### config.mk
export PLATFORM = ihp-sg13g2
export DESIGN_NAME = fetch_queue
export DESIGN_NICKNAME = d
export VERILOG_FILES = /design/src/rtl/fetch_queue.sv
export SDC_FILE = /design/constraint.sdc
export NUM_CORES = 1
export LEC_CHECK = 0
export BUFFER_PORTS_ARGS = -buffer_cell sg13g2_buf_2
export CORE_ASPECT_RATIO = 0.9
export CORE_MARGIN = 20
export CORE_UTILIZATION = 60
export DETAILED_ROUTE_END_ITERATION = 12
export PLACE_DENSITY = 0.82
export SYNTH_ARGS = -nofsm -noshare
export SYNTH_HDL_FRONTEND = slang
export SYNTH_SLANG_ARGS = --single-unit
### constraint.sdc
create_clock -name clock -period 3.25 [get_ports clock]
set_input_delay 0.4875 -clock clock [delete_from_list [all_inputs] [get_ports clock]]
set_output_delay 0.4875 -clock clock [all_outputs]
set_load 0.05 [all_outputs]
### src/rtl/fetch_queue.sv
// Instruction-fetch front end: issues in-order reads to instruction memory and
// buffers PC-tagged responses in a shift FIFO toward decode, with redirect flush/drain.
module fetch_queue #(
  parameter int unsigned       WIDTH      = 32,
  parameter int unsigned       DEPTH      = 4,
  parameter logic [WIDTH-1:0]  RESET_ADDR = '0
) (
  input  logic             clock,
  input  logic             reset,
  input  logic             redirect,
  input  logic [WIDTH-1:0] redirect_addr,
  output logic             imem_req_valid,
  output logic [WIDTH-1:0] imem_req_addr,
  input  logic             imem_req_ready,
  input  logic             imem_resp_valid,
  input  logic [WIDTH-1:0] imem_resp_data,
  output logic             instr_valid,
  output logic [WIDTH-1:0] instr_data,
  output logic [WIDTH-1:0] instr_pc,
  input  logic             instr_ready
);
  localparam int unsigned      PTR_W   = $clog2(DEPTH);
  localparam int unsigned      CNT_W   = PTR_W + 1;
  localparam logic [CNT_W:0]   DEPTH_C = (CNT_W + 1)'(DEPTH);
  localparam logic [WIDTH-1:0] STEP    = WIDTH'(4);

  typedef enum logic [0:0] {FETCH, DRAIN} state_e;

  state_e           state_q, state_d;
  logic [WIDTH-1:0] fetch_pc_q, fetch_pc_d;
  logic [WIDTH-1:0] resp_pc_q, resp_pc_d;
  logic [CNT_W-1:0] outstanding_q, outstanding_d;
  logic [CNT_W-1:0] count_q, count_d;
  logic             valid_q, valid_d;
  logic [WIDTH-1:0] data_q [DEPTH];
  logic [WIDTH-1:0] data_d [DEPTH];
  logic [WIDTH-1:0] pc_q   [DEPTH];
  logic [WIDTH-1:0] pc_d   [DEPTH];

  logic             credit;
  logic             req_fire;
  logic             resp_take;
  logic             push;
  logic             pop;
  logic [PTR_W-1:0] wr_idx;
  logic [CNT_W:0]   inflight_sum;

  // Entries in flight plus entries buffered may never exceed the FIFO size.
  assign inflight_sum   = {1'b0, outstanding_q} + {1'b0, count_q};
  assign credit         = inflight_sum < DEPTH_C;
  assign imem_req_valid = reset & (state_q == FETCH) & credit & ~redirect;
  assign imem_req_addr  = fetch_pc_q;
  assign req_fire       = imem_req_valid & imem_req_ready;
  assign resp_take      = imem_resp_valid & (outstanding_q != '0);
  assign push           = resp_take & (state_q == FETCH) & ~redirect;
  assign pop            = valid_q & instr_ready & ~redirect;
  // Head sits in slot 0; a simultaneous pop shifts the write slot down by one.
  assign wr_idx         = pop ? PTR_W'(count_q - CNT_W'(1)) : PTR_W'(count_q);

  always_comb begin
    state_d       = state_q;
    fetch_pc_d    = fetch_pc_q;
    resp_pc_d     = resp_pc_q;
    outstanding_d = outstanding_q + CNT_W'(req_fire) - CNT_W'(resp_take);
    data_d        = data_q;
    pc_d          = pc_q;
    if (req_fire) fetch_pc_d = fetch_pc_q + STEP;
    if (push)     resp_pc_d  = resp_pc_q + STEP;
    if (pop) begin
      for (int unsigned i = 0; i < DEPTH - 1; i++) begin
        data_d[i] = data_q[i+1];
        pc_d[i]   = pc_q[i+1];
      end
    end
    if (push) begin
      data_d[wr_idx] = imem_resp_data;
      pc_d[wr_idx]   = resp_pc_q;
    end
    count_d = count_q + CNT_W'(push) - CNT_W'(pop);
    if (redirect) begin
      fetch_pc_d = redirect_addr;
      resp_pc_d  = redirect_addr;
      count_d    = '0;
    end
    unique case (state_q)
      FETCH:   if (redirect && (outstanding_d != '0)) state_d = DRAIN;
      DRAIN:   if (outstanding_d == '0) state_d = FETCH;
      default: state_d = FETCH;
    endcase
    valid_d = (count_d != '0);
  end

  always_ff @(posedge clock) begin
    if (!reset) begin
      state_q       <= FETCH;
      fetch_pc_q    <= RESET_ADDR;
      resp_pc_q     <= RESET_ADDR;
      outstanding_q <= '0;
      count_q       <= '0;
      valid_q       <= 1'b0;
      data_q        <= '{default: '0};
      pc_q          <= '{default: '0};
    end else begin
      state_q       <= state_d;
      fetch_pc_q    <= fetch_pc_d;
      resp_pc_q     <= resp_pc_d;
      outstanding_q <= outstanding_d;
      count_q       <= count_d;
      valid_q       <= valid_d;
      data_q        <= data_d;
      pc_q          <= pc_d;
    end
  end

  assign instr_valid = valid_q;
  assign instr_data  = data_q[0];
  assign instr_pc    = pc_q[0];

endmodule

Word level (Yosys, flattened, before mapping)
Cells that the tools add are included.
{"block": "word_totals", "ff_bits": 328, "in_bits": 70, "output_inout_bits": 98}
{"block": "op_classes", "addsub": 8, "n_lt_le_gt_ge": 3, "muxes": 17, "bitwise_logic": 12, "n_reduce_logical": 8}
{"operator": "$bwmux 128", "n": 2}
{"operator": "$mux 128", "n": 2}
{"operator": "$mux 96", "n": 2}
{"operator": "$mux 32", "n": 5}
{"operator": "$add 32x3->32 const B", "n": 2}
{"operator": "$demux 32 s2", "n": 1}
{"operator": "$and 1x1->1", "n": 9}
{"operator": "$reduce_bool 3->1", "n": 3}
{"operator": "$add 3x1->3", "n": 2}
{"operator": "$sub 3x1->3", "n": 2}
{"operator": "$add 3x3->4", "n": 1}
{"operator": "$lt 4x3->1 const B", "n": 1}
{"operator": "$reduce_bool 2->1", "n": 2}
{"operator": "$ge 3x3->1 const B", "n": 1}
{"operator": "$logic_not 3->1", "n": 1}
{"operator": "$lt 3x1->1 const B", "n": 1}
{"operator": "$mux 3", "n": 1}
{"operator": "$not 2->3", "n": 1}
{"operator": "$logic_and 1x1->1", "n": 2}
{"operator": "$mux 1", "n": 2}
{"operator": "$mux 2", "n": 1}
{"operator": "$not 1->1", "n": 2}
{"operator": "$pmux 1 s2", "n": 1}
{"operator": "$sub 2x1->2 const B", "n": 1}

Longest topological paths before layout
Gate-level depths: netlist of run 1.
{"block": "depth", "word_depth": 11, "mapped_depth": 11, "mapped_depth_nobuf": 5}

Worst setup path before layout of run 1
OpenSTA, ideal clock, no wires.
{"block": "synth_path", "kind": "input to output", "start": "input port reset", "end": "output port imem_req_valid", "t_arrival_ps": 1309, "required_time_ps": 2762, "path_slack_ps": 1453, "stages": 6, "path_buffers": 3, "path_cell_list": "buf_2 > nor2b_1 > nand3_1 > buf_4 > buf_2 > nor2b_1"}
{"block": "synth_between", "elab_chain_cells": 3}
{"item": "start, declared", "line_no": "9", "source": "input logic reset,"}
{"item": "$and 1x1->1 (3 in a row)", "line_no": "51", "source": "assign imem_req_valid = reset & (state_q == FETCH) & credit & ~redirect;"}
{"item": "end, declared", "line_no": "12", "source": "output logic imem_req_valid,"}
Every way passes these cells.

Worst setup path after layout of run 1
{"block": "layout_path", "start": "input port redirect", "end": "register data_q[84] (netlist bit)"}
{"block": "layout_between", "elab_chain_cells": 10, "elab_cells_between_ends": 13, "classes_between": "order compare: 2; mux: 6; bitwise: 4; reduce/logical: 1"}
{"item": "start, declared", "line_no": "10", "source": "input logic redirect,"}
{"item": "$not 1->1 (*)", "line_no": "55, 56"}
{"item": "$and 1x1->1", "line_no": "56", "source": "assign pop = valid_q & instr_ready & ~redirect;"}
{"item": "$mux 2", "line_no": "58", "source": "assign wr_idx = pop ? PTR_W'(count_q - CNT_W'(1)) : PTR_W'(count_q);"}
{"item": "$not 2->3 (implied by the code)", "line_no": "76", "source": "data_d[wr_idx] = imem_resp_data;"}
{"item": "$ge 3x3->1 (implied by the code) / $lt 3x1->1 (equally long branches)", "line_no": "76"}
{"item": "$logic_and 1x1->1 (implied by the code)", "line_no": "76"}
{"item": "$mux 32 (implied by the code)", "line_no": "76"}
{"item": "$demux 32 s2", "line_no": "76"}
{"item": "$bwmux 128", "line_no": "76"}
{"item": "$mux 128 (*)", "line_no": "75", "source": "if (push) begin"}
{"item": "end signal, assigned", "line_no": "110", "source": "data_q <= data_d;"}
{"item": "end, declared", "line_no": "35", "source": "logic [WIDTH-1:0] data_q [DEPTH];"}
Every way passes the cells marked *; elsewhere a longest branch is shown, timed or not.
A chain may end at the register's enable or synchronous reset.

==> results of run 1 <==
## layout by cell type (no fill, tap or decap), types with 40 or more instances in the layout
cell type and n:
a21oi_1 181, and2_1 78, buf_1 200, buf_16 48, buf_2 173, dfrbpq_1 326, mux2_1 264, nand2_1 97
nand2b_1 69, nor2_1 164, nor2b_1 78, nor3_1 145, o21ai_1 40, tiehi 326
## through the flow
step	setup WS (ps)	hold slack, ps	total power [mW]	utilization	cell area (um^2)
after floorplan	1450	310	5.85	-	35600
after global placement	962	338	5.96	0.662	35900
after detailed placement	876	341	5.97	0.662	35900
after CTS	1220	328	9.49	0.706	38300
after global routing	1090	326	9.68	0.706	38300
final	1180	349	9.50	0.706	38300
## report_power, final
part | internal, mW | total, mW | switching (mW)
Clock | 2.34 | 3.56 | 1.23
Combinational | 0.109 | 0.379 | 0.270
Sequential | 5.50 | 5.56 | 0.0573
Total | 7.95 | 9.50 | 1.55
## registers in the layout, summed over array words and instances, names as in the netlist
signal	flops
pc_q	96
data_q	96
instr_pc	32
outstanding_q	3
imem_req_addr	31
state_q	1
instr_data	32
resp_pc_q	31
count_q	3
instr_valid	1
## worst max-delay path, stage by stage
cell	delay [ps]
buf_2	110
nand3b_1	130
buf_1	200
buf_1	240
buf_1	240
buf_1	250
buf_1	260
mux2_1	220
a21oi_1	70
nor3_1	40
## area by class of cell
class,instances,area (um^2),area share
Clock buffer,57,2390,0.0623
Clock inverter,1,7.26,0.000189
Inverter,22,120,0.00312
Multi-Input combinational cell,1307,14400,0.375
Sequential cell,326,16000,0.417
Tie cell,326,2370,0.0617
Timing Repair Buffer,377,3120,0.0813
## worst max path at each step
| stage | end | slack (ps) | depth (start not counted) | from |
|---|---|---|---|---|
| 2_1_floorplan | imem_req_valid | 1450 | 6 | reset |
| 5_1_grt | data_q[18] | 1090 | 8 | outstanding_q[1] |
| 3_5_place_dp | data_q[84] | 880 | 10 | redirect |
| 6_report | data_q[84] | 1180 | 10 | redirect |
| 4_1_cts | data_q[84] | 1220 | 10 | redirect |
| 3_3_place_gp | data_q[78] | 960 | 10 | redirect |
## cells by family after synthesis
logic type / synth area share
AO/OA/AOI/OAI: 0.0710
XOR/XNOR: 0.0131
buffers and inverters: 0.0873
flip-flops: 0.480
multiplexers: 0.144
other: 0.000218
AND/OR/NAND/NOR: 0.204
## per-layer routing
| metal | up-vias | part of all wire |
|---|---|---|
| Metal1 | 7420 | - |
| Metal2 | 6609 | 0.50 |
| Metal3 | 425 | 0.46 |
| Metal4 | 6 | 0.033 |
| Metal5 | - | 0.00074 |
==> run metrics, run 1 <==
status finished, final reports clean; crit-path max FO 8; Fillers approximately 2400; Synth area leader dfrbpq_1; share of layout cells above drive strength 1 0.101; min Tclk post-route a little over 2000 ps; Metal4 usage in global routing 0.000687; Worst Setup Start Kind input pin; Synth top cells by count 326 x dfrbpq_1, 264 x mux2_1, 181 x a21oi_1; register area share after synthesis 0.480; Worst Max-Slew Pin Slew between 500 and 600 ps; largest net degree at the start of global routing 9; register bit total from synthesis ~330; max-fanout violation count 0; GRT overflow 0; DRC violations left 0; ANT nets after route 0; Die Y between 200 and 300 um; Reg clk slew, reported paths around 30 ps; Fmax just under 500 MHz; WL/cell 27.3 um; post-cts sizing count 0; Metal2 usage 0.270; Initial Util 0.612; R2R setup slack 1240 ps; Metal4 Routed Length roughly 2200 um; H-tree depth 3; worst path required time between 3000 and 4000 ps; Hold Vio Cnt, Final 0; CTS buffer count 50; input/output buffers 167; initial antenna violation count 0; RR Startpoint outstanding_q[1]; endpoints failing setup 0; most frequent cell after synthesis dfrbpq_1; clock latency at the later pin of the worst-skew pair ~320 ps; hpwl dp around 51000 um; Root Driver buf_8; CTS Sinks 326; DR pass1 iterations 5; CTS tree done; Hold Crit Start state_q; CORE AREA 0.0543 mm^2; DRT iter0 DRCs 886; first-pass GRT wire length a little over 100000 um; non-filler instance count after layout between 2000 and 2500; Tapcell Cnt 0; RSZ-0062 raised after global routing false; Min-Delay Endpoint state_q; maximum VDD drop about 5.3 mV; worst reg2reg path depth 8; worst min path class reg -> reg; RR Endpoint data_q[19]; Crit Path Class in -> reg; leak pwr between 1000 and 1500 nW; GP Congestion roughly 0.55; Metal3 Track Usage GR 0.186; Synth Cell Area roughly 0.033 mm^2; Relative slew margins 0.762; top_reg_cell synth dfrbpq_1; Crit path arrival time 2260 ps; post-CTS setup buffer count 0; Synth top area share 0.480; row count 58; syn avg cell area 17.2 um^2; CTS Buffer Depth 3; io pins between 150 and 200; vias in the first global route roughly 15000; main area contributors after synthesis dfrbpq_1 48%, mux2_1 14%, a21oi_1 4.9%, nor3_1 4.0%, buf_1 3.7%; Pwr per Cell Area ~250 mW/mm^2; via count approximately 14000; Die Area 0.0759 mm^2; Hold Crit Depth 2; fin. max-slew vios 0; CTS Hold Buffers Added 0; Gate Count Post-Synth 1938; DIE WIDTH roughly 290 um; wire length on Metal3 around 31000 um; Post-Route WL 65900 um; Yosys cell types 36; DP Cell Count 2358; yosys warns 1; Final #Nets 2480; Area Overhead vs Synth 15.3%; post-route setup TNS 0 ps; crit path capture type flop; n_diodes 0; global route hottest layer Metal2; gr usage total 0.112; wl on Metal2 ~33000 um; Tcrit/Tclk final 0.636; Max Cap Violations 0; vias per inst 5.99; Final Skew about 8.9 ps
No activity file was read; power rests on OpenSTA's default activity.
==> run 2, diff against run 1 <==
- CORE_UTILIZATION: 60 -> 54
- PLACE_DENSITY: 0.82 -> 0.78
- clock period: 3.25 -> 1.7 ns (I/O delays scaled with it)
==> run 2 against run 1 <==
  * Sequential power grew 91%
  * Sequential share of layout area shrank 0.96 points
  * Utilization shrank 5.4 points
  * Non-clock buffer count grew 64
  * Power grew 91%
  * Routed wire length grew 0.82%
  * First-iteration DRC count shrank 21%
  * Clock power grew 91%
  * Via count grew 1.5%
==> run metrics, run 2 (same netlist as run 1, synthesis figures left out) <==
hpwl dp 52000 um (+2.2%); min Tclk post-route between 1500 and 2000 ps; H-tree depth 3 (unchanged); Crit Path Class reg -> reg; Tcrit/Tclk final 0.929; n_diodes 0 (unchanged); share of layout cells above drive strength 1 0.123 (+0.0224); Die Y 275 um (+4.6%); Reg clk slew, reported paths 30 ps (about the same); endpoints failing setup 0 (unchanged); R2R setup slack 120 ps (-1120 ps); WL/cell 26.8 um (-1.8%); Initial Util 0.552 (-0.0601); maximum VDD drop 8.73 mV (+63%); CTS Buffer Depth 3 (unchanged); crit-path max FO 8 (unchanged); vias per inst 5.92 (-1.1%); Worst Max-Slew Pin Slew 446 ps (-151 ps); Area Overhead vs Synth 18.0%; first-pass GRT wire length 103000 um (+1.1%); worst path required time 1910 ps (-1530 ps); CORE AREA 0.0602 mm^2 (+11%); input/output buffers 167 (unchanged); initial antenna violation count 0 (unchanged); status finished, final reports clean; CTS tree done; post-route setup TNS 0 ps (unchanged); Final Skew 15.1 ps (+6.25 ps); biggest regs data_q x96, pc_q x96; row count 61 (+5.2%); Pwr per Cell Area 463 mW/mm^2 (+87%); via count 14673 (+1.5%); CTS Sinks 326 (unchanged); crit path capture type flop; Relative slew margins 0.822 (+0.0603); Final #Nets 2544 (+2.6%); gr usage total 0.103 (-0.00913); CTS buffer count 50 (unchanged); max-fanout violation count 0 (unchanged); Hold Crit Depth 3 (+1); leak pwr 1560 nW (+26%); Hold Vio Cnt, Final 0 (unchanged); total power 18.2 mW (+91%); Crit path arrival time 1790 ps (-470 ps); DRC violations left 0 (unchanged); GP Congestion 0.548 (+0.35%); Fmax 633 MHz; Die Area 0.0830 mm^2 (+9.5%); worst reg2reg path depth 9 (+1); fin. max-slew vios 0 (unchanged); largest net degree at the start of global routing 9 (unchanged); WHS 111 ps (-237 ps); ANT nets after route 0 (unchanged); Max Cap Violations 0 (unchanged); commonest cells after routing, fill and taps aside 326 x dfrbpq_1, 326 x tiehi, 264 x mux2_1, 205 x buf_2, 202 x buf_1; Root Driver buf_8; DRT iter0 DRCs 699 (-21%); io pins 168 (unchanged); GRT overflow 0 (unchanged); Worst Setup Start Kind flop; DIE WIDTH 302 um (+4.7%); vias in the first global route 15061 (+2.0%); DR pass1 iterations 5 (unchanged); clock latency at the later pin of the worst-skew pair 330 ps (about the same); Post-Route WL 66500 um (+0.82%); worst min path class in -> reg; Tapcell Cnt 0 (unchanged)
-- run 2: cell types whose count changed in the layout (fill, tap and decap cells not counted), sizes merged --
| cell | delta |
|---|---|
| buf | +64 |
-- run 2: what timing repair did --
item / CTS / global route
endpoints found under the setup margin: 0 / 59
resized for setup: 0 / 5
hold buffers: 0 / 0
setup buffers: 0 / 1
-- run 2: power breakdown --
group	switching [mW]	internal [mW]	total, mW
Sequential	0.0826	10.5	10.6
Combinational	0.542	0.230	0.772
Clock	2.33	4.47	6.80
Total	2.96	15.2	18.2
-- run 2: path summary, 6_finish.rpt --
path                     from               end
max               instr_valid    instr_data[24]
min          redirect_addr[1]  imem_req_addr[1]
min reg2reg           state_q           state_q
max reg2reg       instr_valid    instr_data[24]
-- run 2: area by class of cell --
cell class | instances | area, um^2
fillers | 2897 | 21000
repair buffers | 441 | 4020
flip-flops and latches | 326 | 16000
inverters | 22 | 120
multi-input cells | 1307 | 14400
tie cells | 326 | 2370
clock buffers | 57 | 2390
clock inverters | 1 | 7.26
-- run 2: stage by stage --
step | area, um^2 | utilization | worst slack [ps] | instances
2_1_floorplan | 35600 | - | 203 | 2263
3_3_place_gp | 36800 | 0.611 | 53.3 | 2420
3_5_place_dp | 36800 | 0.611 | -15.2 | 2421
4_1_cts | 39200 | 0.651 | 6.51 | 2479
5_1_grt | 39200 | 0.652 | -8.31 | 2480
6_report | 39200 | 0.652 | 121 | 2480
-- run 2: critical path: stages (launching register included) --
cell and delay [ps]:
dfrbpq_1 210, nand3b_1 70, buf_4 120, buf_4 120
buf_1 160, buf_1 230, buf_1 220, mux2_1 210
nor2_1 80, nor3_1 50
-- run 2: routing by layer --
layer   vias up  GRT usage  wire length [um]
Metal4        2    0.00280              2400
Metal1     7555          -                 -
Metal3      415      0.168             30000
Metal5        -          0                 6
Metal2     6701      0.246             34100
==> run 3, diff against run 2 <==
- CORE_UTILIZATION: 54 -> 55
- CTS_BUF_LIST: unset -> sg13g2_buf_8
- PLACE_DENSITY: 0.78 -> 0.79
==> run 3 against run 2 <==
  * Worst setup slack gained 19 ps
  * Global-route usage increased by 0.085 points
  * Maximum frequency up 1.2%
  * Power shrank 13%
  * Sequential power barely moved
  * Routed wire length is 1.0% lower
  * Largest cell class unchanged
==> run metrics, run 3 (same netlist as run 1, synthesis figures left out) <==
Reg clk slew, reported paths 30 ps (about the same); hpwl dp 52500 um (+1.1%); CTS tree done; WHS 139 ps (+28.1 ps); vias in the first global route 14855 (-1.4%); H-tree depth 3 (unchanged); GRT overflow 0 (unchanged); CTS Buffer Depth 3 (unchanged); slowest cell on the critical path or4_1; via count 14626 (-0.32%); endpoints failing setup 0 (unchanged); Hold Vio Cnt, Final 0 (unchanged); commonest cells after routing, fill and taps aside 326 x dfrbpq_1, 326 x tiehi, 264 x mux2_1, 211 x buf_2, 208 x buf_1; n_diodes 0 (unchanged); share of layout cells above drive strength 1 0.120 (-0.00313); multi-input logic area 0.0144 mm^2 (unchanged); Fmax 641 MHz (+1.2%); Die Y 273 um (-0.78%); max-fanout violation count 0 (unchanged); crit-path max cell delay 320 ps (+90 ps); Root Driver buf_8; Final #Nets 2542 (-0.079%); row count 60 (-1.6%); Tapcell Cnt 0 (unchanged); Crit Path Class reg -> reg; Worst Setup Start Kind flop; Tcrit/Tclk final 0.918 (-0.0113); Area Overhead vs Synth 14.3%; worst min path class in -> reg; worst path required time 1850 ps (-60 ps); CTS buffer count 50 (unchanged); crit-path max FO 7 (-1); Die Area 0.0817 mm^2 (-1.6%); GP Congestion 0.532 (-2.8%); DP Cell Count 2415 (-0.25%); crit-path cells nand4_1 > buf_1 > or4_1 > nor4_2 > nand3_1 > a221oi_1; Post-Route WL 65800 um (-1.0%); Pwr per Cell Area 415 mW/mm^2 (-10%); first-pass GRT wire length 101000 um (-2.2%); RSZ-0062 raised after global routing false; Max Cap Violations 0 (unchanged); min Tclk post-route 1560 ps (-19.1 ps); Final Skew 14.3 ps (-0.790 ps); non-filler instance count after layout 2478 (-0.081%); largest net degree at the start of global routing 9 (unchanged); DRT iter0 DRCs 922 (+32%); input/output buffers 167 (unchanged); Crit path arrival time 1710 ps (-80 ps); maximum VDD drop 7.36 mV (-16%); Relative slew margins 0.846 (+0.0242); vias per inst 5.90 (-0.24%); Worst Max-Slew Pin Slew 385 ps (-60.7 ps); sequential cell area 0.0160 mm^2 (unchanged); clock latency at the later pin of the worst-skew pair 300 ps (-30 ps); io pins 168 (unchanged); Fillers 2813 (-2.9%); CORE AREA 0.0587 mm^2 (-2.5%); Initial Util 0.567 (+0.0144); DIE WIDTH 299 um (-0.79%); CTS Hold Buffers Added 0 (unchanged); fin. max-slew vios 0 (unchanged); status finished, final reports clean; DRC violations left 0 (unchanged); ANT nets after route 0 (unchanged); crit path capture type flop; biggest regs data_q x96, pc_q x96; leak pwr 1510 nW (-2.8%); gr usage total 0.103 (+0.000847); CTS Sinks 326 (unchanged); initial antenna violation count 0 (unchanged); WL/cell 26.6 um (-0.95%); DR pass1 iterations 5 (unchanged)
run 3: changes by cell type in the layout (fill, tap and decap cells not counted):
| cell | delta |
|---|---|
| buf_2 | +6 |
| buf_4 | -5 |
| buf_1 | +6 |
| buf_8 | +39 |
| buf_16 | -48 |
run 3: metrics by stage:
| step | util | TNS, ps | total power, mW | area [um^2] | worst slack, ps |
|---|---|---|---|---|---|
| after floorplan | - | 0 | 11.2 | 35600 | 203 |
| after global placement | 0.624 | 0 | 11.4 | 36600 | 84.6 |
| after detailed placement | 0.624 | -26.2 | 11.4 | 36600 | -19.1 |
| after CTS | 0.647 | 0 | 15.8 | 38000 | 83.9 |
| after global routing | 0.648 | 0 | 16.1 | 38000 | 41.0 |
| final | 0.648 | 0 | 15.8 | 38000 | 140 |
run 3: layout make-up:
cell class | count | area share
sequential | 326 | 0.420
multi-input combinational | 1307 | 0.378
timing repair buffer | 439 | 0.101
tie | 326 | 0.0623
clock buffer | 57 | 0.0354
inverter | 22 | 0.00315
clock inverter | 1 | 0.000191
run 3: worst max-delay path, delay by kind of cell (launching register included):
kind                   cells  cell delay [ps]
AND/OR/NAND/NOR            4              840
flip-flops                 1              250
AO/OA/AOI/OAI              1              180
buffers and inverters      1              140
run 3: what timing repair did:
item                                    4_1_cts  5_1_grt
endpoints found under the setup margin        0        6
resized for setup                             0        1
setup buffers                                 0        5
endpoints found under the hold margin         0        0
run 3: metal layers:
| metal | share of wire | GRT usage | routed length [um] |
|---|---|---|---|
| Metal5 | 0.000076 | 0 | 5 |
| Metal4 | 0.040 | 0.00229 | 2660 |
| Metal3 | 0.46 | 0.170 | 30000 |
| Metal2 | 0.50 | 0.251 | 33100 |
run 3: power by group:
part / total, mW / switching [mW] / internal, mW
clock: 4.41 / 1.94 / 2.47
sequential: 10.6 / 0.0740 / 10.5
combinational: 0.779 / 0.552 / 0.227
run 3: final timing paths:
path / startpoint / endpoint / cells past startpoint / slack [ps]
setup reg to reg: imem_req_addr[3] / imem_req_addr[22] / 6 / 140
hold / removal: redirect_addr[13] / resp_pc_q[13] / 3 / 140
setup / recovery: imem_req_addr[3] / imem_req_addr[22] / 6 / 140
hold reg to reg: state_q / state_q / 2 / 350
